This design was run with a modified .lib file in place of the original IHP SG13G2 PDK's. Gate delays, capacitances and power were changed (see the excerpt below), so these are not the results of the original IHP SG13G2. The PDK's .lef, .gds and wire RC files are unchanged.

## config.mk

```make
export PLATFORM = ihp-sg13g2
export DESIGN_NAME = hash_digest_writer
export DESIGN_NICKNAME = d
export VERILOG_FILES = /design/src/rtl/hash_digest_writer.sv
export SDC_FILE = /design/constraint.sdc
export NUM_CORES = 1
export LEC_CHECK = 0
export ABC_AREA = 1
export BUFFER_PORTS_ARGS = -buffer_cell sg13g2_buf_2
export CAP_MARGIN = 40
export CORE_MARGIN = 20
export CORE_UTILIZATION = 57
export DETAILED_ROUTE_END_ITERATION = 10
export GPL_TIMING_DRIVEN = 0
export LIB_FILES = /design/modified/sg13g2_stdcell_typ_1p20V_25C.lib
export PLACE_DENSITY_LB_ADDON = 0.05
export SLEW_MARGIN = 5
export SYNTH_ARGS = -nofsm -noshare
export SYNTH_HDL_FRONTEND = slang
export SYNTH_SLANG_ARGS = --single-unit
```

## constraint.sdc

```tcl
create_clock -name clk -period 8.9 [get_ports clk]
set_clock_uncertainty 0.1 [all_clocks]
set_input_delay 0.89 -clock clk [delete_from_list [all_inputs] [get_ports clk]]
set_output_delay 0.89 -clock clk [all_outputs]
set_load 0.01 [all_outputs]
```

## src/rtl/hash_digest_writer.sv

```systemverilog
// hash_digest_writer: sinks a valid/ready digest word stream into a single-port RAM,
// masking the unused tail bits of the last word and flagging writes beyond the RAM depth.
`default_nettype none

module hash_digest_writer #(
  parameter int IO_WIDTH      = 32,
  parameter int MAX_RAM_DEPTH = 4,
  parameter int ADDR_WIDTH    = $clog2(MAX_RAM_DEPTH)
) (
  input  logic                  clk,
  input  logic                  rst,
  input  logic                  i_start,
  input  logic [IO_WIDTH-1:0]   i_output_length,
  input  logic [IO_WIDTH-1:0]   i_data_in,
  input  logic                  i_data_in_valid,
  output logic                  o_data_in_ready,
  output logic                  o_wr_en,
  output logic [ADDR_WIDTH-1:0] o_wr_addr,
  output logic [IO_WIDTH-1:0]   o_wr_data,
  output logic                  o_busy,
  output logic                  o_overflow,
  output logic                  o_done
);

  localparam int TAIL_W = $clog2(IO_WIDTH);

  localparam logic [1:0] IDLE = 2'd0;
  localparam logic [1:0] RUN  = 2'd1;
  localparam logic [1:0] DONE = 2'd2;

  logic [1:0]          state;
  logic [1:0]          state_next;
  logic [IO_WIDTH-1:0] len_q;
  logic [IO_WIDTH-1:0] word_cnt;
  logic [IO_WIDTH-1:0] word_total;
  logic [IO_WIDTH:0]   len_round;
  logic [TAIL_W-1:0]   tail;
  logic [IO_WIDTH-1:0] tail_mask;
  logic                handshake;
  logic                last_word;
  logic                in_range;
  logic                start_ok;

  // One extra bit so a length near 2^IO_WIDTH does not wrap while rounding up.
  assign len_round  = {1'b0, len_q} + (IO_WIDTH+1)'(IO_WIDTH - 1);
  assign word_total = IO_WIDTH'(len_round >> TAIL_W);
  assign tail       = len_q[TAIL_W-1:0];
  assign tail_mask  = (tail == '0) ? '1 : ~({IO_WIDTH{1'b1}} >> tail);

  assign handshake  = i_data_in_valid & o_data_in_ready;
  assign last_word  = (word_cnt == word_total - IO_WIDTH'(1));
  assign in_range   = (word_cnt < IO_WIDTH'(MAX_RAM_DEPTH));
  assign start_ok   = (state == IDLE) & i_start;

  always_ff @(posedge clk or negedge rst) begin
    if (!rst) state <= IDLE;
    else      state <= state_next;
  end

  always_comb begin
    state_next = state;
    case (state)
      IDLE: if (i_start) state_next = (i_output_length == '0) ? DONE : RUN;
      RUN:  if (handshake && last_word) state_next = DONE;
      DONE: state_next = IDLE;
      default: state_next = IDLE;
    endcase
  end

  always_comb begin
    o_data_in_ready = (state == RUN);
  end

  always_ff @(posedge clk or negedge rst) begin
    if (!rst) begin
      len_q      <= '0;
      word_cnt   <= '0;
      o_wr_en    <= 1'b0;
      o_wr_addr  <= '0;
      o_wr_data  <= '0;
      o_busy     <= 1'b0;
      o_overflow <= 1'b0;
      o_done     <= 1'b0;
    end else begin
      o_wr_en <= handshake & in_range;
      o_busy  <= (state_next != IDLE);
      o_done  <= (state == DONE);
      if (handshake && in_range) begin
        o_wr_addr <= word_cnt[ADDR_WIDTH-1:0];
        o_wr_data <= last_word ? (i_data_in & tail_mask) : i_data_in;
      end
      if (start_ok) begin
        len_q      <= i_output_length;
        word_cnt   <= '0;
        o_overflow <= 1'b0;
      end else if (handshake) begin
        word_cnt <= word_cnt + IO_WIDTH'(1);
        if (!in_range) o_overflow <= 1'b1;
      end
    end
  end

endmodule

`default_nettype wire

```

## ihp-sg13g2_excerpts/config.mk

```make
# Some lines of ihp-sg13g2/config.mk
# The design's config.mk overrides what is set with ?=.
export DONT_USE_CELLS += \
sg13g2_lgcp_1 \
sg13g2_sighold \
sg13g2_slgcp_1 \
sg13g2_dfrbp_2
export MIN_ROUTING_LAYER    ?= Metal2
export MAX_ROUTING_LAYER    ?= Metal5
```

## ihp-sg13g2_excerpts/tech.lef

```lef
# Some lines of ihp-sg13g2/lef/sg13g2_tech.lef
LAYER Metal1
  TYPE ROUTING ;
  DIRECTION HORIZONTAL ;
  PITCH 0.42 ;
  WIDTH 0.16 ;
END Metal1
LAYER Metal2
  TYPE ROUTING ;
  DIRECTION VERTICAL ;
  PITCH 0.48 ;
  WIDTH 0.20 ;
END Metal2
LAYER Metal3
  TYPE ROUTING ;
  DIRECTION HORIZONTAL ;
  PITCH 0.42 ;
  WIDTH 0.20 ;
END Metal3
LAYER Metal4
  TYPE ROUTING ;
  DIRECTION VERTICAL ;
  PITCH 0.48 ;
  WIDTH 0.20 ;
END Metal4
LAYER Metal5
  TYPE ROUTING ;
  DIRECTION HORIZONTAL ;
  PITCH 0.42 ;
  WIDTH 0.20 ;
END Metal5
# Some lines of ihp-sg13g2/lef/sg13g2_stdcell.lef
SITE CoreSite
  CLASS CORE ;
  SIZE 0.48 BY 3.78 ;
END CoreSite
```

## ihp-sg13g2_excerpts/setRC.tcl

```tcl
# Some lines of ihp-sg13g2/setRC.tcl
# kohm/um and pF/um, for estimates until the routed wires are extracted.
set_layer_rc -layer Metal2 -resistance 2.53519E-03 -capacitance 1.69121E-04
set_layer_rc -layer Metal3 -resistance 1.54329E-03 -capacitance 1.82832E-04
set_layer_rc -layer Metal4 -resistance 6.31424E-04 -capacitance 1.66454E-04
set_layer_rc -layer Metal5 -resistance 6.84051E-04 -capacitance 8.57431E-05
set_wire_rc -signal -resistance 2.07259E-03 -capacitance 1.73072E-04
set_wire_rc -clock -resistance 2.48603E-03 -capacitance 1.44812E-04
```

## ihp-sg13g2_excerpts/modified/cells.lib

```liberty
/* modified .lib: these are not the original PDK's values */
/* Excerpt of the modified library that the flow read. Cells: for some kinds of gate, the type with
   the most total area after synthesis of the first run. It also covers part of the worst setup path
   after synthesis of the first run. Some of that path's arcs have their delay table, with only the
   index points near the path's slews and loads. Of an arc's conditions, only those that set its
   delay on the path are kept. The other tables are samples, cut to their first index points. Other
   cells, attributes and tables are omitted. */
/* /design/modified/sg13g2_stdcell_typ_1p20V_25C.lib (modified) */
library (sg13g2_stdcell_typ_1p20V_25C) {
  delay_model : table_lookup;
  capacitive_load_unit (1,pf);
  leakage_power_unit : "1pW";
  time_unit : "1ns";
  voltage_unit : "1V";
  nom_voltage : 1.2;
  power_lut_template (POWER_7x7ds1) {
    variable_1 : input_transition_time;
    variable_2 : total_output_net_capacitance;
  }
  lu_table_template (TIMING_DELAY_7x7ds1) {
    variable_1 : input_net_transition;
    variable_2 : total_output_net_capacitance;
  }
  power_lut_template (passive_POWER_7x1ds1) {
    variable_1 : input_transition_time;
  }
  cell (sg13g2_a21oi_1) {
    area : 9.072;
    cell_leakage_power : 103.029;
    pin (Y) {
      direction : "output";
      function : "!((A1*A2)+B1)";
      timing () {
        related_pin : "A1";
        timing_sense : negative_unate;
        timing_type : combinational;
        cell_rise (TIMING_DELAY_7x7ds1) {
          index_1 ("0.0186, 0.0966");
          index_2 ("0.001, 0.0234, 0.039");
          values ( \
            "0.0755254, 0.287712, 0.432665", \
            "0.116963, 0.339971, 0.485607" \
          );
        }
      }
    }
    pin (A1) {
      direction : "input";
      capacitance : 0.00310434;
      rise_capacitance : 0.0030755;
      fall_capacitance : 0.00313318;
    }
    pin (A2) {
      direction : "input";
      capacitance : 0.00314097;
      rise_capacitance : 0.00318869;
      fall_capacitance : 0.00309325;
    }
    pin (B1) {
      direction : "input";
      capacitance : 0.00296464;
      rise_capacitance : 0.00303726;
      fall_capacitance : 0.00289202;
    }
  }
  cell (sg13g2_and3_1) {
    area : 12.7008;
    cell_leakage_power : 105.597;
    pin (X) {
      direction : "output";
      function : "(A*B*C)";
      timing () {
        related_pin : "A";
        timing_sense : positive_unate;
        timing_type : combinational;
        cell_rise (TIMING_DELAY_7x7ds1) {
          index_1 ("0.0186, 0.0966");
          index_2 ("0.001, 0.0234");
          values ( \
            "0.131255, 0.241642", \
            "0.177682, 0.288814" \
          );
        }
      }
    }
    pin (A) {
      direction : "input";
      capacitance : 0.00248501;
      rise_capacitance : 0.00247803;
      fall_capacitance : 0.00249197;
    }
    pin (B) {
      direction : "input";
      capacitance : 0.00246412;
      rise_capacitance : 0.0025054;
      fall_capacitance : 0.00242284;
    }
    pin (C) {
      direction : "input";
      capacitance : 0.00247203;
      rise_capacitance : 0.00252508;
      fall_capacitance : 0.00241898;
    }
  }
  cell (sg13g2_buf_1) {
    area : 7.2576;
    cell_leakage_power : 123.555;
    pin (X) {
      direction : "output";
      function : "A";
    }
    pin (A) {
      direction : "input";
      capacitance : 0.00226339;
      rise_capacitance : 0.00229273;
      fall_capacitance : 0.00223405;
    }
  }
  cell (sg13g2_buf_8) {
    area : 23.5872;
    pin (X) {
      direction : "output";
      function : "A";
      timing () {
        related_pin : "A";
        timing_sense : positive_unate;
        timing_type : combinational;
        cell_rise (TIMING_DELAY_7x7ds1) {
          index_1 ("0.0186, 0.0966, 0.174, 0.3294");
          index_2 ("0.001, 0.1872");
          values ( \
            "0.0648097, 0.149305", \
            "0.108667, 0.194526", \
            "0.1372, 0.225337", \
            "0.178459, 0.271773" \
          );
        }
      }
    }
    pin (A) {
      direction : "input";
      capacitance : 0.00856578;
      rise_capacitance : 0.00870885;
      fall_capacitance : 0.00842272;
    }
  }
  cell (sg13g2_dfrbpq_1) {
    area : 48.9888;
    cell_leakage_power : 520.726;
    pin (Q) {
      direction : "output";
      function : "IQ";
      timing () {
        related_pin : "CLK";
        timing_sense : non_unate;
        timing_type : rising_edge;
        cell_fall (TIMING_DELAY_7x7ds1) {
          index_1 ("0.0186, 0.0966, 0.174");
          index_2 ("0.001, 0.0234");
          values ( \
            "0.177428, 0.240486", \
            "0.220678, 0.283881", \
            "0.249754, 0.312923" \
          );
        }
      }
    }
    pin (CLK) {
      direction : "input";
      capacitance : 0.00265889;
      rise_capacitance : 0.00285058;
      fall_capacitance : 0.00243526;
      internal_power () {
        rise_power (passive_POWER_7x1ds1) {
          index_1 ("0.0186, 0.0966, 0.174");
          values ( \
            "0.00640714, 0.00618309, 0.0061984" \
          );
        }
      }
    }
    pin (D) {
      direction : "input";
      capacitance : 0.00136284;
      rise_capacitance : 0.00135315;
      fall_capacitance : 0.00137253;
    }
    pin (RESET_B) {
      direction : "input";
      capacitance : 0.00488319;
      rise_capacitance : 0.00489273;
      fall_capacitance : 0.00487524;
    }
    ff (IQ,IQN) {
      clear : "RESET_B'";
      clocked_on : "CLK";
      next_state : "D";
    }
  }
  cell (sg13g2_inv_1) {
    area : 5.4432;
    cell_leakage_power : 46.6224;
    pin (Y) {
      direction : "output";
      function : "!(A)";
      timing () {
        related_pin : "A";
        timing_sense : negative_unate;
        timing_type : combinational;
        cell_rise (TIMING_DELAY_7x7ds1) {
          index_1 ("0.0186, 0.0966, 0.174");
          index_2 ("0.001, 0.0234");
          values ( \
            "0.0281736, 0.116309", \
            "0.0545718, 0.174509", \
            "0.0677592, 0.220611" \
          );
        }
      }
    }
    pin (A) {
      direction : "input";
      capacitance : 0.00295347;
      rise_capacitance : 0.00300678;
      fall_capacitance : 0.00290018;
    }
  }
  cell (sg13g2_mux2_1) {
    area : 18.144;
    cell_leakage_power : 339.948;
    pin (X) {
      direction : "output";
      function : "(!S*A0)+(S*A1)";
      timing () {
        related_pin : "A0";
        timing_sense : positive_unate;
        timing_type : combinational;
        cell_rise (TIMING_DELAY_7x7ds1) {
          index_1 ("0.0186, 0.0966, 0.174");
          index_2 ("0.001, 0.0234");
          values ( \
            "0.134529, 0.254782", \
            "0.195002, 0.315822", \
            "0.236154, 0.358494" \
          );
        }
      }
    }
    pin (A0) {
      direction : "input";
      capacitance : 0.00305861;
      rise_capacitance : 0.00310531;
      fall_capacitance : 0.00301189;
    }
    pin (A1) {
      direction : "input";
      capacitance : 0.00317307;
      rise_capacitance : 0.00321959;
      fall_capacitance : 0.00312655;
    }
    pin (S) {
      direction : "input";
      capacitance : 0.00555534;
      rise_capacitance : 0.00560625;
      fall_capacitance : 0.00550443;
    }
  }
  cell (sg13g2_nand2_1) {
    area : 7.2576;
    cell_leakage_power : 63.3716;
    pin (Y) {
      direction : "output";
      function : "!(A*B)";
    }
    pin (A) {
      direction : "input";
      capacitance : 0.00317452;
      rise_capacitance : 0.0032204;
      fall_capacitance : 0.00312864;
    }
    pin (B) {
      direction : "input";
      capacitance : 0.00327593;
      rise_capacitance : 0.00340563;
      fall_capacitance : 0.00314622;
    }
  }
  cell (sg13g2_nand2_2) {
    area : 10.8864;
    pin (Y) {
      direction : "output";
      function : "!(A*B)";
      timing () {
        related_pin : "B";
        timing_sense : negative_unate;
        timing_type : combinational;
        cell_fall (TIMING_DELAY_7x7ds1) {
          index_1 ("0.174, 0.3294");
          index_2 ("0.001, 0.0468");
          values ( \
            "0.125893, 0.359031", \
            "0.155639, 0.451232" \
          );
        }
      }
    }
    pin (A) {
      direction : "input";
      capacitance : 0.00615078;
      rise_capacitance : 0.00625264;
      fall_capacitance : 0.00604893;
    }
    pin (B) {
      direction : "input";
      capacitance : 0.00628444;
      rise_capacitance : 0.00654754;
      fall_capacitance : 0.00602135;
    }
  }
  cell (sg13g2_nor2_1) {
    area : 7.2576;
    cell_leakage_power : 96.1913;
    pin (Y) {
      direction : "output";
      function : "!(A+B)";
    }
    pin (A) {
      direction : "input";
      capacitance : 0.00386166;
      rise_capacitance : 0.00382547;
      fall_capacitance : 0.00389786;
    }
    pin (B) {
      direction : "input";
      capacitance : 0.00370721;
      rise_capacitance : 0.00380082;
      fall_capacitance : 0.00361358;
    }
  }
  cell (sg13g2_nor2b_2) {
    area : 12.7008;
    pin (Y) {
      direction : "output";
      function : "!(A+!B_N)";
      timing () {
        related_pin : "B_N";
        timing_sense : positive_unate;
        timing_type : combinational;
        cell_rise (TIMING_DELAY_7x7ds1) {
          index_1 ("0.0966, 0.174");
          index_2 ("0.001, 0.0468");
          values ( \
            "0.226173, 0.489126", \
            "0.27515, 0.539642" \
          );
        }
      }
    }
    pin (A) {
      direction : "input";
      capacitance : 0.007203;
      rise_capacitance : 0.00740153;
      fall_capacitance : 0.00700447;
    }
    pin (B_N) {
      direction : "input";
      capacitance : 0.0034042;
      rise_capacitance : 0.00346078;
      fall_capacitance : 0.00334762;
    }
  }
  cell (sg13g2_o21ai_1) {
    area : 9.072;
    cell_leakage_power : 132.972;
    pin (Y) {
      direction : "output";
      function : "!((A1+A2)*B1)";
      timing () {
        related_pin : "B1";
        timing_sense : negative_unate;
        timing_type : combinational;
        when : "(!A1 * A2)";
        cell_fall (TIMING_DELAY_7x7ds1) {
          index_1 ("0.0186, 0.0966, 0.174, 0.3294");
          index_2 ("0.001, 0.0234");
          values ( \
            "0.0360284, 0.147997", \
            "0.0605561, 0.194588", \
            "0.0735807, 0.234416", \
            "0.0902446, 0.295833" \
          );
        }
      }
      internal_power () {
        related_pin : "B1";
        rise_power (POWER_7x7ds1) {
          index_1 ("0.0186, 0.0966");
          index_2 ("0.001, 0.0234");
          values ( \
            "0.00138091, 0.00179967", \
            "0.00125586, 0.00160722" \
          );
        }
      }
    }
    pin (A1) {
      direction : "input";
      capacitance : 0.00296696;
      rise_capacitance : 0.00304848;
      fall_capacitance : 0.00288545;
    }
    pin (A2) {
      direction : "input";
      capacitance : 0.00293973;
      rise_capacitance : 0.00310424;
      fall_capacitance : 0.00277522;
    }
    pin (B1) {
      direction : "input";
      capacitance : 0.00282447;
      rise_capacitance : 0.00290367;
      fall_capacitance : 0.00274528;
    }
  }
  cell (sg13g2_or3_1) {
    area : 12.7008;
    cell_leakage_power : 149.965;
    pin (X) {
      direction : "output";
      function : "(A+B+C)";
      timing () {
        related_pin : "A";
        timing_sense : positive_unate;
        timing_type : combinational;
        cell_fall (TIMING_DELAY_7x7ds1) {
          index_1 ("0.0186, 0.0966, 0.174");
          index_2 ("0.001, 0.0234, 0.039");
          values ( \
            "0.175514, 0.27444, 0.324432", \
            "0.211164, 0.310295, 0.360759", \
            "0.236052, 0.336744, 0.387259" \
          );
        }
      }
    }
    pin (A) {
      direction : "input";
      capacitance : 0.00259423;
      rise_capacitance : 0.00260481;
      fall_capacitance : 0.00258366;
    }
    pin (B) {
      direction : "input";
      capacitance : 0.00252763;
      rise_capacitance : 0.00256438;
      fall_capacitance : 0.00249088;
    }
    pin (C) {
      direction : "input";
      capacitance : 0.00240308;
      rise_capacitance : 0.00249939;
      fall_capacitance : 0.00230678;
    }
  }
  cell (sg13g2_xnor2_1) {
    area : 14.5152;
    cell_leakage_power : 161.657;
    pin (Y) {
      direction : "output";
      function : "!(A^B)";
      timing () {
        related_pin : "B";
        timing_sense : non_unate;
        timing_type : combinational;
        cell_rise (TIMING_DELAY_7x7ds1) {
          index_1 ("0.0966, 0.174, 0.3294");
          index_2 ("0.001, 0.0234, 0.039");
          values ( \
            "0.0935445, 0.268117, 0.380105", \
            "0.115552, 0.310616, 0.423806", \
            "0.145338, 0.385018, 0.508655" \
          );
        }
      }
      internal_power () {
        related_pin : "B";
        rise_power (POWER_7x7ds1) {
          index_1 ("0.0186, 0.0966, 0.174");
          index_2 ("0.001, 0.0234, 0.039");
          values ( \
            "0.00501144, 0.00499061, 0.00487691", \
            "0.00479901, 0.00489833, 0.00487419", \
            "0.00480252, 0.00490711, 0.00487246" \
          );
        }
      }
    }
    pin (A) {
      direction : "input";
      capacitance : 0.00528448;
      rise_capacitance : 0.00531568;
      fall_capacitance : 0.00525328;
    }
    pin (B) {
      direction : "input";
      capacitance : 0.00478301;
      rise_capacitance : 0.00480303;
      fall_capacitance : 0.00476299;
    }
  }
}
```

# results with the modified .lib
Use of the excerpt's cells after synthesis of the first run.
Instances and area: dfrbpq_1 (number 104, total area 5094.8 um^2); xnor2_1 (number 71, total area 1030.6 um^2); o21ai_1 (number 108, total area 979.8 um^2); nand2_1 (number 94, total area 682.2 um^2); inv_1 (number 122, total area 664.1 um^2); nor2_1 (number 51, total area 370.1 um^2); mux2_1 (number 10, total area 181.4 um^2); buf_1 (number 23, total area 166.9 um^2); a21oi_1 (number 18, total area 163.3 um^2); and3_1 (number 12, total area 152.4 um^2); nor2b_2 (number 9, total area 114.3 um^2); nand2_2 (number 4, total area 43.5 um^2); buf_8 (number 1, total area 23.6 um^2); or3_1 (number 1, total area 12.7 um^2); other types (12) (number 128, total area 1264.6 um^2); total (number 756, total area 10944.5 um^2).

Slew, load and delay along the worst setup path after synthesis of the first run. OpenSTA, ideal clock, no wires.

Path type: register to register. Launch clock arrival: 0.0000 ns.

Arcs: dfrbpq_1 (arc CLK -> Q, edge in and out rise -> fall, input transition 0.0000 ns, fanout 5, load 0.0160 pF, arc delay 0.2094 ns, arrival at the output 0.2094 ns); or3_1 (arc A -> X, edge in and out fall -> fall, input transition 0.0662 ns, fanout 2, load 0.0057 pF, arc delay 0.2179 ns, arrival at the output 0.4273 ns); inv_1 (arc A -> Y, edge in and out fall -> rise, input transition 0.0560 ns, fanout 3, load 0.0126 pF, arc delay 0.0945 ns, arrival at the output 0.5218 ns); nand2_2 (arc A -> Y, edge in and out rise -> fall, input transition 0.0885 ns, fanout 9, load 0.0304 pF, arc delay 0.2189 ns, arrival at the output 0.7407 ns); xnor2_1 (arc B -> Y, edge in and out fall -> rise, input transition 0.2156 ns, fanout 3, load 0.0128 pF, arc delay 0.2327 ns, arrival at the output 0.9735 ns); nand2_2 (arc B -> Y, edge in and out rise -> fall, input transition 0.1997 ns, fanout 2, load 0.0082 pF, arc delay 0.1688 ns, arrival at the output 1.1423 ns); inv_1 (arc A -> Y, edge in and out fall -> rise, input transition 0.1112 ns, fanout 1, load 0.0062 pF, arc delay 0.0866 ns, arrival at the output 1.2289 ns); nand2_2 (arc A -> Y, edge in and out rise -> fall, input transition 0.0695 ns, fanout 2, load 0.0117 pF, arc delay 0.1211 ns, arrival at the output 1.3501 ns); nor2_2 (arc B -> Y, edge in and out fall -> rise, input transition 0.1138 ns, fanout 2, load 0.0078 pF, arc delay 0.1551 ns, arrival at the output 1.5052 ns); o21ai_1 (arc B1 -> Y, edge in and out rise -> fall, input transition 0.1283 ns, fanout 2, load 0.0117 pF, arc delay 0.1351 ns, arrival at the output 1.6403 ns); nor2_2 (arc B -> Y, edge in and out fall -> rise, input transition 0.1118 ns, fanout 2, load 0.0111 pF, arc delay 0.1782 ns, arrival at the output 1.8185 ns); nand2_2 (arc A -> Y, edge in and out rise -> fall, input transition 0.1509 ns, fanout 2, load 0.0118 pF, arc delay 0.1592 ns, arrival at the output 1.9777 ns); [8 not listed]; nor2b_2 (arc A -> Y, edge in and out fall -> rise, input transition 0.2556 ns, fanout 3, load 0.0112 pF, arc delay 0.2198 ns, arrival at the output 4.2207 ns); nand3_1 (arc A -> Y, edge in and out rise -> fall, input transition 0.1921 ns, fanout 2, load 0.0118 pF, arc delay 0.3034 ns, arrival at the output 4.5241 ns); nor2b_2 (arc A -> Y, edge in and out fall -> rise, input transition 0.2556 ns, fanout 3, load 0.0112 pF, arc delay 0.2198 ns, arrival at the output 4.7438 ns); nand3_1 (arc A -> Y, edge in and out rise -> fall, input transition 0.1921 ns, fanout 2, load 0.0105 pF, arc delay 0.2862 ns, arrival at the output 5.0300 ns); inv_2 (arc A -> Y, edge in and out fall -> rise, input transition 0.2390 ns, fanout 2, load 0.0064 pF, arc delay 0.0841 ns, arrival at the output 5.1141 ns); nand3_1 (arc A -> Y, edge in and out rise -> fall, input transition 0.0740 ns, fanout 2, load 0.0059 pF, arc delay 0.1667 ns, arrival at the output 5.2808 ns); o21ai_1 (arc A2 -> Y, edge in and out fall -> rise, input transition 0.1691 ns, fanout 2, load 0.0059 pF, arc delay 0.1727 ns, arrival at the output 5.4535 ns); nor2b_2 (arc B_N -> Y, edge in and out rise -> rise, input transition 0.1366 ns, fanout 1, load 0.0087 pF, arc delay 0.2959 ns, arrival at the output 5.7494 ns); buf_8 (arc A -> X, edge in and out rise -> rise, input transition 0.1513 ns, fanout 10, load 0.0343 pF, arc delay 0.1445 ns, arrival at the output 5.8939 ns); nand4_1 (arc C -> Y, edge in and out rise -> fall, input transition 0.0422 ns, fanout 5, load 0.0144 pF, arc delay 0.3450 ns, arrival at the output 6.2388 ns); o21ai_1 (arc A2 -> Y, edge in and out fall -> rise, input transition 0.3559 ns, fanout 1, load 0.0029 pF, arc delay 0.1895 ns, arrival at the output 6.4283 ns); o21ai_1 (arc B1 -> Y, edge in and out rise -> fall, input transition 0.1383 ns, fanout 1, load 0.0014 pF, arc delay 0.0700 ns, arrival at the output 6.4984 ns).

Arrival: 6.4984 ns. Required time: 8.6520 ns. Setup slack: 2.1536 ns.

# results with the modified .lib
==> qor.yml, run 1 <==
power_and_ir_drop:
  cellLeakagePower_uw: 0.471
  power_total_uw: 714
  irDropWorstVdd_mv: 1.66
  power-per-cell-area_nw_per_um2: 56.3
yosys:
  synth-seq-cells: 104
  syn_area_um2: 10900
  post-synth-top-count-cell: "sg13g2_inv_1"
  synth_top_cell_by_area: "sg13g2_dfrbpq_1"
  synth_top_flop_cell: "sg13g2_dfrbpq_1"
  syn-mean-instance-area_um2: 14.5
  synth.top_cells.by_area: "sg13g2_dfrbpq_1, sg13g2_xnor2_1, sg13g2_o21ai_1, sg13g2_nand2_1, sg13g2_inv_1"
  synthTopCellsByCount: "sg13g2_inv_1, sg13g2_o21ai_1, sg13g2_dfrbpq_1"
  post_synth_inst_count: 756
  synth.top_cell.area_share: 0.466
  warnings_synthesis: 1
  synth.yosys.seq_area_share: 0.466
  syn_nets: 824
  yosys.cell_types.count: 26
timing:
  max-slew-margin-rel: 0.732
  finalMaxSlewViolations: 0
  layout_worst_path_cycle_share: 0.907
  finalHoldViolCount: 0
  setup_viol: 0
  tightestPinTransition_ps: 673
  drv_fanout: 1
  max_freq_mhz: 124
  fin_crit_ps: 8070
  finalHoldWorstSlack_ps: 232
finish:
  area.growth.synth_to_final_pct: 15.9
  layout.area.seq_um2: 5090
  share_of_post_route_cells_with_drive_strength_above_1: 0.156
  multiInputGateArea_um2: 4970
  num_antenna_cells: 0
  fillCellCount: 900
  finish.net_count: 996
setup_path:
  setup.worst_path.start: "len_q[2]"
  critical_path_arrival_ps: 8220
  criticalPathCategory: "reg2reg"
  timing.critical_path.to_type: "register"
  timing.critical_path.required_ps: 9050
  reg2reg_from: "len_q[2]"
  crit_path_start_kind: "register"
  critical_path_peak_fanout: 8
  timing.critical_path.slowest_cell_delay_ps: 350
  worstRegToRegCells: 37
  crit_path_top_delay_cell: "sg13g2_nand3_1"
detailed_routing:
  route.final.wire_length_um: 23500
  drc: 0
  wl_per_cell_um: 25.2
  first_drt_iteration_drcs: 298
  num_vias: 5496
  detailedRoute.firstPassIterationCount: 4
  antenna_left: 0
  route.detailed.vias_per_inst: 5.88
placement:
  portBuffers: 106
  detailedPlacementHpwl_um: 19400
  gp_routability_congestion: 0.514
floorplan:
  tapcell.inserted: 0
  die_area_um2: 31900
  floorplan.initialDensity: 0.598
  floorplan.core_area_um2: 18300
  die_height_um: 179
  rows: 35
  dieWidth_um: 179
  top_level_ports: 107
global_route:
  grt_antenna_before_repair: 0
  grt_overflow: 0
  wire_length_of_the_first_global_routing_pass_um: 36100
  grt_pass1_vias: 5423
  pin_count_of_the_biggest_net_entering_global_routing: 17
  grt_use_total: 0.100
cts:
  worst_skew_pair.late_latency_ps: 390
  cts.htree.levels: 4
  clockRootBuffer: "sg13g2_buf_4"
  ctsLongestPathBuffers: 2
  clk_transition_reported_paths_ps: 40
  cts.sink_count: 104
  cts_inserted_buffers: 17
  tritoncts: "built"
worst_hold_path:
  worst_hold_startpoint: "state[0]"
  worstHoldPathCells: 1
  hold_class: "reg2reg"
status:
  failing_checks: "fanout limit"
  run_status: "finished with violations"
flow_run:
  maxCapViolations: 0
## repair_timing
action / CTS / global route
setup endpoints to repair: 0 / 21
resized for setup: 0 / 1
hold buffers: 0 / 0
setup buffers: 0 / 4
## final timing paths
check	to	slack, ps
worst min register to register	o_done	230
worst max-delay path	o_wr_data[17]	830
worst min-delay path	o_done	230
worst max register to register	o_wr_data[17]	830
min in group asynchronous	word_cnt[17]	860
max in group asynchronous	o_wr_data[18]	7270
## stage by stage
step | setup slack (ps) | setup TNS, ps | instance area (um2) | utilization | std cells
6_report | 831 | 0 | 12700 | 0.694 | 934
5_1_grt | -30.2 | -59.1 | 12700 | 0.694 | 934
3_5_place_dp | 567 | 0 | 12200 | 0.668 | 905
3_3_place_gp | 1070 | 0 | 11900 | 0.651 | 862
4_1_cts | 533 | 0 | 12700 | 0.692 | 930
2_1_floorplan | 2150 | 0 | 10900 | - | 756
## cell type report
type                    instances  area share
repair buffers                153       0.103
flip-flops and latches        104       0.402
clock buffers                  17      0.0309
plain buffers                  26      0.0164
clock inverters                 8     0.00343
multi-input cells             502       0.391
inverters                     124      0.0535
## critical path, delay by kind of cell, from the launching register on
family          cells  cell delay [ps]
xor+xnor            1              240
flops               1              250
compound gates      3              530
buf+inv            10             1500
simple gates       23             5270
## cell families (layout without fill, tap and decap cells)
family          Yosys count  after routing  share of synthesized area
mux                      10             10                     0.0166
compound gates          129            129                      0.108
simple gates            288            288                      0.229
flops                   104            104                      0.466
buf+inv                 150            328                     0.0811
xor+xnor                 75             75                     0.0995
## sequential cells by signal, summed over array words and instances, names as in the netlist
register    count
len_q          32
o_busy          1
o_done          1
o_overflow      1
o_wr_addr       2
o_wr_data      32
o_wr_en         1
state           2
word_cnt       32
## cell usage in the layout, fill, tap and decap left out, types with 10 or more instances in the layout
master / instances
sg13g2_a21oi_1: 18
sg13g2_nor3_1: 10
sg13g2_nand3_1: 32
sg13g2_buf_1: 69
sg13g2_buf_8: 17
sg13g2_buf_2: 109
sg13g2_nand2_1: 94
sg13g2_nor2b_1: 33
sg13g2_mux2_1: 10
sg13g2_inv_1: 130
sg13g2_nand4_1: 29
sg13g2_xnor2_1: 71
sg13g2_o21ai_1: 108
sg13g2_dfrbpq_1: 104
sg13g2_and3_1: 12
sg13g2_nor2_1: 50
## power breakdown
group	internal, uW	switching (uW)
sequential	373	13.0
combinational	32.1	49.8
clock	131	114
total	536	177
## routing by layer
| metal | routed length (um) | global-route usage | up-vias |
|---|---|---|---|
| Metal2 | 11900 | 0.260 | 2424 |
| Metal3 | 10200 | 0.153 | 198 |
| Metal5 | 36 | 0 | - |
| Metal4 | 1340 | 0.00143 | 3 |
| Metal1 | - | - | 2871 |
No activity file was read; power rests on OpenSTA's default activity.
==> inputs of run 2 (changes only) <==
--- a/config.mk
+++ b/config.mk
@@ -13,7 +13,7 @@
 export DETAILED_ROUTE_END_ITERATION = 10
 export GPL_TIMING_DRIVEN = 0
 export LIB_FILES = /design/modified/sg13g2_stdcell_typ_1p20V_25C.lib
-export PLACE_DENSITY_LB_ADDON = 0.05
+export PLACE_DENSITY = 0.82
 export SLEW_MARGIN = 5
 export SYNTH_ARGS = -nofsm -noshare
 export SYNTH_HDL_FRONTEND = slang
# results with the modified .lib
==> run 2 against run 1 <==
The run still ends with fanout limit unresolved. Sequential cell count unchanged. Worst setup slack improved by 49 ps. Routed wire length grew 1.3%. Combinational power grew 3.0%. Clock power about the same. Global-route usage grew 0.16 points. Via count is 3.6% higher. Sequential share of layout area barely moved. Clock-buffer cell count stayed put. Critical path type unchanged.
==> qor.yml, run 2 (same netlist as run 1, synthesis figures left out) <==
power_and_ir_drop:
  power-per-cell-area_nw_per_um2: 56.6  # was 56.3 nW/um2
  cellLeakagePower_uw: 0.475  # was 0.471 uW
  irDropWorstVdd_mv: 1.62  # was 1.66 mV
floorplan:
  floorplan.core_area_um2: 18300  # unchanged
  dieWidth_um: 179  # unchanged
  top_level_ports: 107  # unchanged
  die_height_um: 179  # unchanged
  die_area_um2: 31900  # unchanged
  floorplan.initialDensity: 0.598  # unchanged
  tapcell.inserted: 0  # unchanged
  rows: 35  # unchanged
cts:
  worst_skew_pair.late_latency_ps: 400  # was 390 ps
  cts.sink_count: 104  # unchanged
  cts_post_setup_buffers_inserted: 0  # unchanged
  clockRootBuffer: "sg13g2_buf_4"  # unchanged
  tritoncts: "built"  # unchanged
  cts.htree.levels: 4  # unchanged
  cts_repair_resize_count: 0  # unchanged
  ctsLongestPathBuffers: 2  # unchanged
  clk_transition_reported_paths_ps: 50  # was 40 ps
  postCtsHoldBufs: 0  # unchanged
  cts_inserted_buffers: 17  # unchanged
detailed_routing:
  antenna_left: 0  # unchanged
  num_vias: 5695  # was 5496
  route.detailed.vias_per_inst: 6.09  # was 5.88
  route.final.wire_length_um: 23800  # was 23500 um
  drc: 0  # unchanged
  detailedRoute.firstPassIterationCount: 5  # was 4
  first_drt_iteration_drcs: 347  # was 298
  wl_per_cell_um: 25.5  # was 25.2 um
timing:
  max_freq_mhz: 125  # was 124 MHz
  setup_viol: 0  # unchanged
  finalHoldViolCount: 0  # unchanged
  max-slew-margin-rel: 0.727  # was 0.732
  finalMaxSlewViolations: 0  # unchanged
  layout_worst_path_cycle_share: 0.901  # was 0.907
  fin_crit_ps: 8020  # was 8070 ps
  tns_ps: 0  # unchanged
  tightestPinTransition_ps: 684  # was 673 ps
  drv_fanout: 1  # unchanged
  rsz0062_at_grt: "false"
finish:
  layout_top_registers: "len_q: 32 flops, o_wr_data: 32 flops, word_cnt: 32 flops"  # unchanged
  num_antenna_cells: 0  # unchanged
  finish.net_count: 997  # was 996
  layout.cells.most_common: "sg13g2_inv_1"  # unchanged
  final_cell_mix: "sg13g2_inv_1, sg13g2_buf_2, sg13g2_o21ai_1"  # unchanged
  area.growth.synth_to_final_pct: 16.0  # was 15.9%
  share_of_post_route_cells_with_drive_strength_above_1: 0.157  # was 0.156
  fillCellCount: 885  # was 900
  fin_area_um2: 12700  # about the same
placement:
  dpl-instance-area_um2: 12200  # unchanged
  detailedPlacementHpwl_um: 19300  # was 19400 um
  gp_routability_congestion: 0.515  # was 0.514
  portBuffers: 106  # unchanged
global_route:
  wire_length_of_the_first_global_routing_pass_um: 37200  # was 36100 um
  grt_antenna_before_repair: 0  # unchanged
  grt_overflow: 0  # unchanged
  grt_pass1_vias: 5592  # was 5423
  pin_count_of_the_biggest_net_entering_global_routing: 17  # unchanged
  grt_use_total: 0.102  # was 0.100
setup_path:
  timing.rr.end: "o_wr_data[22]"  # was o_wr_data[17]
  timing.critical_path.slowest_cell_delay_ps: 340  # was 350 ps
  worstSetupEndpoint: "o_wr_data[22]"  # was o_wr_data[17]
  reg2reg_from: "len_q[2]"  # unchanged
  criticalPathCategory: "reg2reg"  # unchanged
  timing.critical_path.required_ps: 9060  # was 9050 ps
  crit_path_top_delay_cell: "sg13g2_nand3_1"  # unchanged
  setup.worst_path.start: "len_q[2]"  # unchanged
  critical_path_peak_fanout: 8  # unchanged
  crit_path_start_kind: "register"  # unchanged
  critical_path_arrival_ps: 8180  # was 8220 ps
  setup.reg_to_reg.worst_slack_ps: 880  # was 830 ps
  timing.critical_path.to_type: "register"  # unchanged
  worstRegToRegCells: 37  # unchanged
status:
  failing_checks: "fanout limit"  # unchanged
  run_status: "finished with violations"  # unchanged
worst_hold_path:
  worstHoldPathCells: 1  # unchanged
  hold_class: "reg2reg"  # unchanged
flow_run:
  maxCapViolations: 0  # unchanged
[run 2: stage by stage]
step	power (uW)	worst slack (ps)	std cells	util	hold WS, ps
final	719	880	935	0.694	246
after global routing	752	126	935	0.694	278
after CTS	721	595	930	0.692	250
after detailed placement	472	621	905	0.668	233
after global placement	464	1030	862	0.651	218
after floorplan	438	2150	756	-	208
[run 2: cell type report]
cell class	count	area, um2	area share
Sequential cell	104	5090	0.401
Multi-Input combinational cell	502	4960	0.391
Timing Repair Buffer	154	1320	0.104
Inverter	124	679	0.0535
Clock buffer	17	392	0.0309
Buffer	26	209	0.0164
Clock inverter	8	43.5	0.00343
[run 2: metal layers]
metal	track usage	up-vias	routed length (um)
Metal4	0.00387	2	1480
Metal5	0	-	5
Metal3	0.155	233	10300
Metal2	0.261	2583	12000
Metal1	-	2877	-
[run 2: critical path: cells and delay by family (launching register included)]
kind | cells | cell delay [ps]
simple gates | 23 | 5240
buf+inv | 10 | 1540
compound gates | 3 | 480
xor+xnor | 1 | 260
flops | 1 | 250
[run 2: worst min-delay path by stage]
| stage | from | slack (ps) | end |
|---|---|---|---|
| finish | state[0] | 250 | o_done |
| global route | state[0] | 280 | o_done |
| CTS | state[0] | 250 | o_done |
| detailed placement | state[0] | 230 | o_done |
| global placement | state[0] | 220 | o_done |
| floorplan | state[0] | 210 | o_done |
[run 2: power by group]
| part | internal, uW | switching (uW) | total (uW) |
|---|---|---|---|
| registers | 373 | 12.8 | 386 |
| clock network | 131 | 117 | 248 |
| logic | 32.2 | 52.3 | 84.6 |
==> inputs of run 3 (changes only) <==
--- a/config.mk
+++ b/config.mk
@@ -8,12 +8,14 @@
 export ABC_AREA = 1
 export BUFFER_PORTS_ARGS = -buffer_cell sg13g2_buf_2
 export CAP_MARGIN = 40
+export CELL_PAD_IN_SITES_DETAIL_PLACEMENT = 1
+export CELL_PAD_IN_SITES_GLOBAL_PLACEMENT = 1
 export CORE_MARGIN = 20
-export CORE_UTILIZATION = 57
+export CORE_UTILIZATION = 45
 export DETAILED_ROUTE_END_ITERATION = 10
 export GPL_TIMING_DRIVEN = 0
 export LIB_FILES = /design/modified/sg13g2_stdcell_typ_1p20V_25C.lib
-export PLACE_DENSITY = 0.82
+export PLACE_DENSITY_LB_ADDON = 0.1
 export SLEW_MARGIN = 5
 export SYNTH_ARGS = -nofsm -noshare
 export SYNTH_HDL_FRONTEND = slang
# results with the modified .lib
==> run 3 against run 2 <==
The run still ends with fanout limit unresolved. Total power up 21%. Critical path type unchanged. Sequential power about the same. Clock-buffer cell count unchanged. Critical endpoint is now o_wr_data[17].
==> qor.yml, run 3 (same netlist as run 1, synthesis figures left out) <==
power_and_ir_drop:
  total_switching_power_uw: 203  # was 182 uW
  power-per-cell-area_nw_per_um2: 66.2  # was 56.6 nW/um2
  power_total_uw: 867  # was 719 uW
  comb_power_share: 0.095  # was 0.118
  irDropWorstVdd_mv: 1.11  # was 1.62 mV
  cellLeakagePower_uw: 0.724  # was 0.475 uW
  power.internal_uw: 663  # was 536 uW
  seq_power_share: 0.447  # was 0.537
  power_frac_clock: 0.458  # was 0.345
  netSwitchingFraction: 0.234  # was 0.253
placement:
  gp_routability_congestion: 0.549  # was 0.515
  dpl-instance-area_um2: 12200  # about the same
  portBuffers: 106  # unchanged
  detailedPlacementHpwl_um: 21800  # was 19300 um
  placement.setup.worst_slack_ps: 177  # was 621 ps
detailed_routing:
  route.detailed.vias_per_inst: 5.91  # was 6.09
  antenna_left: 0  # unchanged
  detailedRoute.firstPassIterationCount: 4  # was 5
  route.final.wire_length_um: 26500  # was 23800 um
  drc: 0  # unchanged
  first_drt_iteration_drcs: 314  # was 347
  num_vias: 5548  # was 5695
  wl_per_cell_um: 28.2  # was 25.5 um
finish:
  layout.cells.most_common: "sg13g2_inv_1"  # unchanged
  share_of_post_route_cells_with_drive_strength_above_1: 0.160  # was 0.157
  finish.net_count: 1001  # was 997
  num_antenna_cells: 0  # unchanged
  final_cell_mix: "sg13g2_inv_1, sg13g2_buf_2, sg13g2_o21ai_1"  # unchanged
  area.growth.synth_to_final_pct: 19.6  # was 16.0%
  fin_area_um2: 13100  # was 12700 um2
  layout_top_registers: "len_q: 32 flops, o_wr_data: 32 flops, word_cnt: 32 flops"  # unchanged
worst_hold_path:
  hold_class: "reg2reg"  # unchanged
  worst_hold_startpoint: "state[0]"  # unchanged
  worstHoldPathCells: 1  # unchanged
floorplan:
  floorplan.initialDensity: 0.465  # was 0.598
  floorplan.core_area_um2: 23500  # was 18300 um2
  rows: 40  # was 35
  die_area_um2: 38400  # was 31900 um2
  tapcell.inserted: 0  # unchanged
  dieWidth_um: 196  # was 179 um
  die_height_um: 196  # was 179 um
  top_level_ports: 107  # unchanged
timing:
  tightestPinTransition_ps: 756  # was 684 ps
  max_freq_mhz: 123  # was 125 MHz
  tns_ps: 0  # unchanged
  setup_viol: 0  # unchanged
  max-slew-margin-rel: 0.699  # was 0.727
  layout_worst_path_cycle_share: 0.914  # was 0.901
  drv_fanout: 1  # unchanged
  fin_crit_ps: 8140  # was 8020 ps
  finalHoldViolCount: 0  # unchanged
  timing.final.ws_setup_ps: 764  # was 880 ps
  finalMaxSlewViolations: 0  # unchanged
  rsz0062_at_grt: "false"  # unchanged
setup_path:
  timing.critical_path.slowest_cell_delay_ps: 350  # was 340 ps
  crit_path_start_kind: "register"  # unchanged
  criticalPathCategory: "reg2reg"  # unchanged
  worstRegToRegCells: 40  # was 37
  critical_path_peak_fanout: 8  # unchanged
  crit_path_top_delay_cell: "sg13g2_nor2b_2"  # was sg13g2_nand3_1
  timing.critical_path.to_type: "register"  # unchanged
  setup.worst_path.start: "len_q[2]"  # unchanged
  critical_path_arrival_ps: 8250  # was 8180 ps
  reg2reg_from: "len_q[2]"  # unchanged
  timing.critical_path.required_ps: 9010  # was 9060 ps
cts:
  worst_skew_pair.late_latency_ps: 360  # was 400 ps
  postCtsHoldBufs: 0  # unchanged
  cts.htree.levels: 4  # unchanged
  cts.sink_count: 104  # unchanged
  ctsLongestPathBuffers: 2  # unchanged
  clk_transition_reported_paths_ps: 40  # was 50 ps
  cts_inserted_buffers: 17  # unchanged
  clockRootBuffer: "sg13g2_buf_8"  # was sg13g2_buf_4
  tritoncts: "built"  # unchanged
flow_run:
  maxCapViolations: 0  # unchanged
global_route:
  pin_count_of_the_biggest_net_entering_global_routing: 17  # unchanged
  grt_overflow: 0  # unchanged
  grt_use_total: 0.0930  # was 0.102
  grt_antenna_before_repair: 0  # unchanged
  grt_pass1_vias: 5845  # was 5592
  wire_length_of_the_first_global_routing_pass_um: 40900  # was 37200 um
status:
  failing_checks: "fanout limit"  # unchanged
  run_status: "finished with violations"  # unchanged
==> run 3: critical path: cells and delay by family, from the launching register on <==
kind            cells  cell delay, ps
xor+xnor            1             250
buf+inv            13            2010
simple gates       23            4820
compound gates      3             550
flops               1             250
==> run 3: repair_timing <==
| action | in CTS | in global routing |
|---|---|---|
| endpoints found under the setup margin | 0 | 34 |
| gates resized for setup | 0 | 2 |
| setup buffers | 0 | 10 |
==> run 3: per-stage QoR <==
stage / cells / hold slack, ps / utilization
2_1_floorplan: 756 / 208 / -
3_3_place_gp: 862 / 214 / 0.506
3_5_place_dp: 904 / 248 / 0.519
4_1_cts: 929 / 266 / 0.553
5_1_grt: 939 / 286 / 0.557
6_report: 939 / 262 / 0.557
==> run 3: final cells by class <==
class	count	area, um2
clock buffer	17	749
timing repair buffer	158	1350
sequential	104	5090
clock inverter	8	43.5
inverter	124	679
fill	1668	10400
multi-input combinational	502	4970
buffer	26	209
==> run 3: worst paths after layout <==
check                                      to  slack [ps]
min in group asynchronous           len_q[22]         900
worst min register to register         o_done         260
worst max register to register  o_wr_data[17]         760
max in group asynchronous        o_wr_data[2]        7120
worst max-delay path            o_wr_data[17]         760
worst min-delay path                   o_done         260
==> run 3: power groups by stage <==
stage,Clock [uW],Sequential (uW),Combinational (uW)
floorplan,0,387,50.5
global placement,0,391,76.6
detailed placement,0,391,82.4
CTS,405,387,83.1
global route,421,389,92.6
finish,397,387,82.4
==> run 3: layer usage <==
layer / routed length, um / global-route usage / vias to the layer above
Metal1: - / - / 2890
Metal2: 14900 / 0.243 / 2581
Metal3: 11200 / 0.139 / 77
Metal4: 465 / 0.00103 / 0
Metal5: 0 / 0 / -
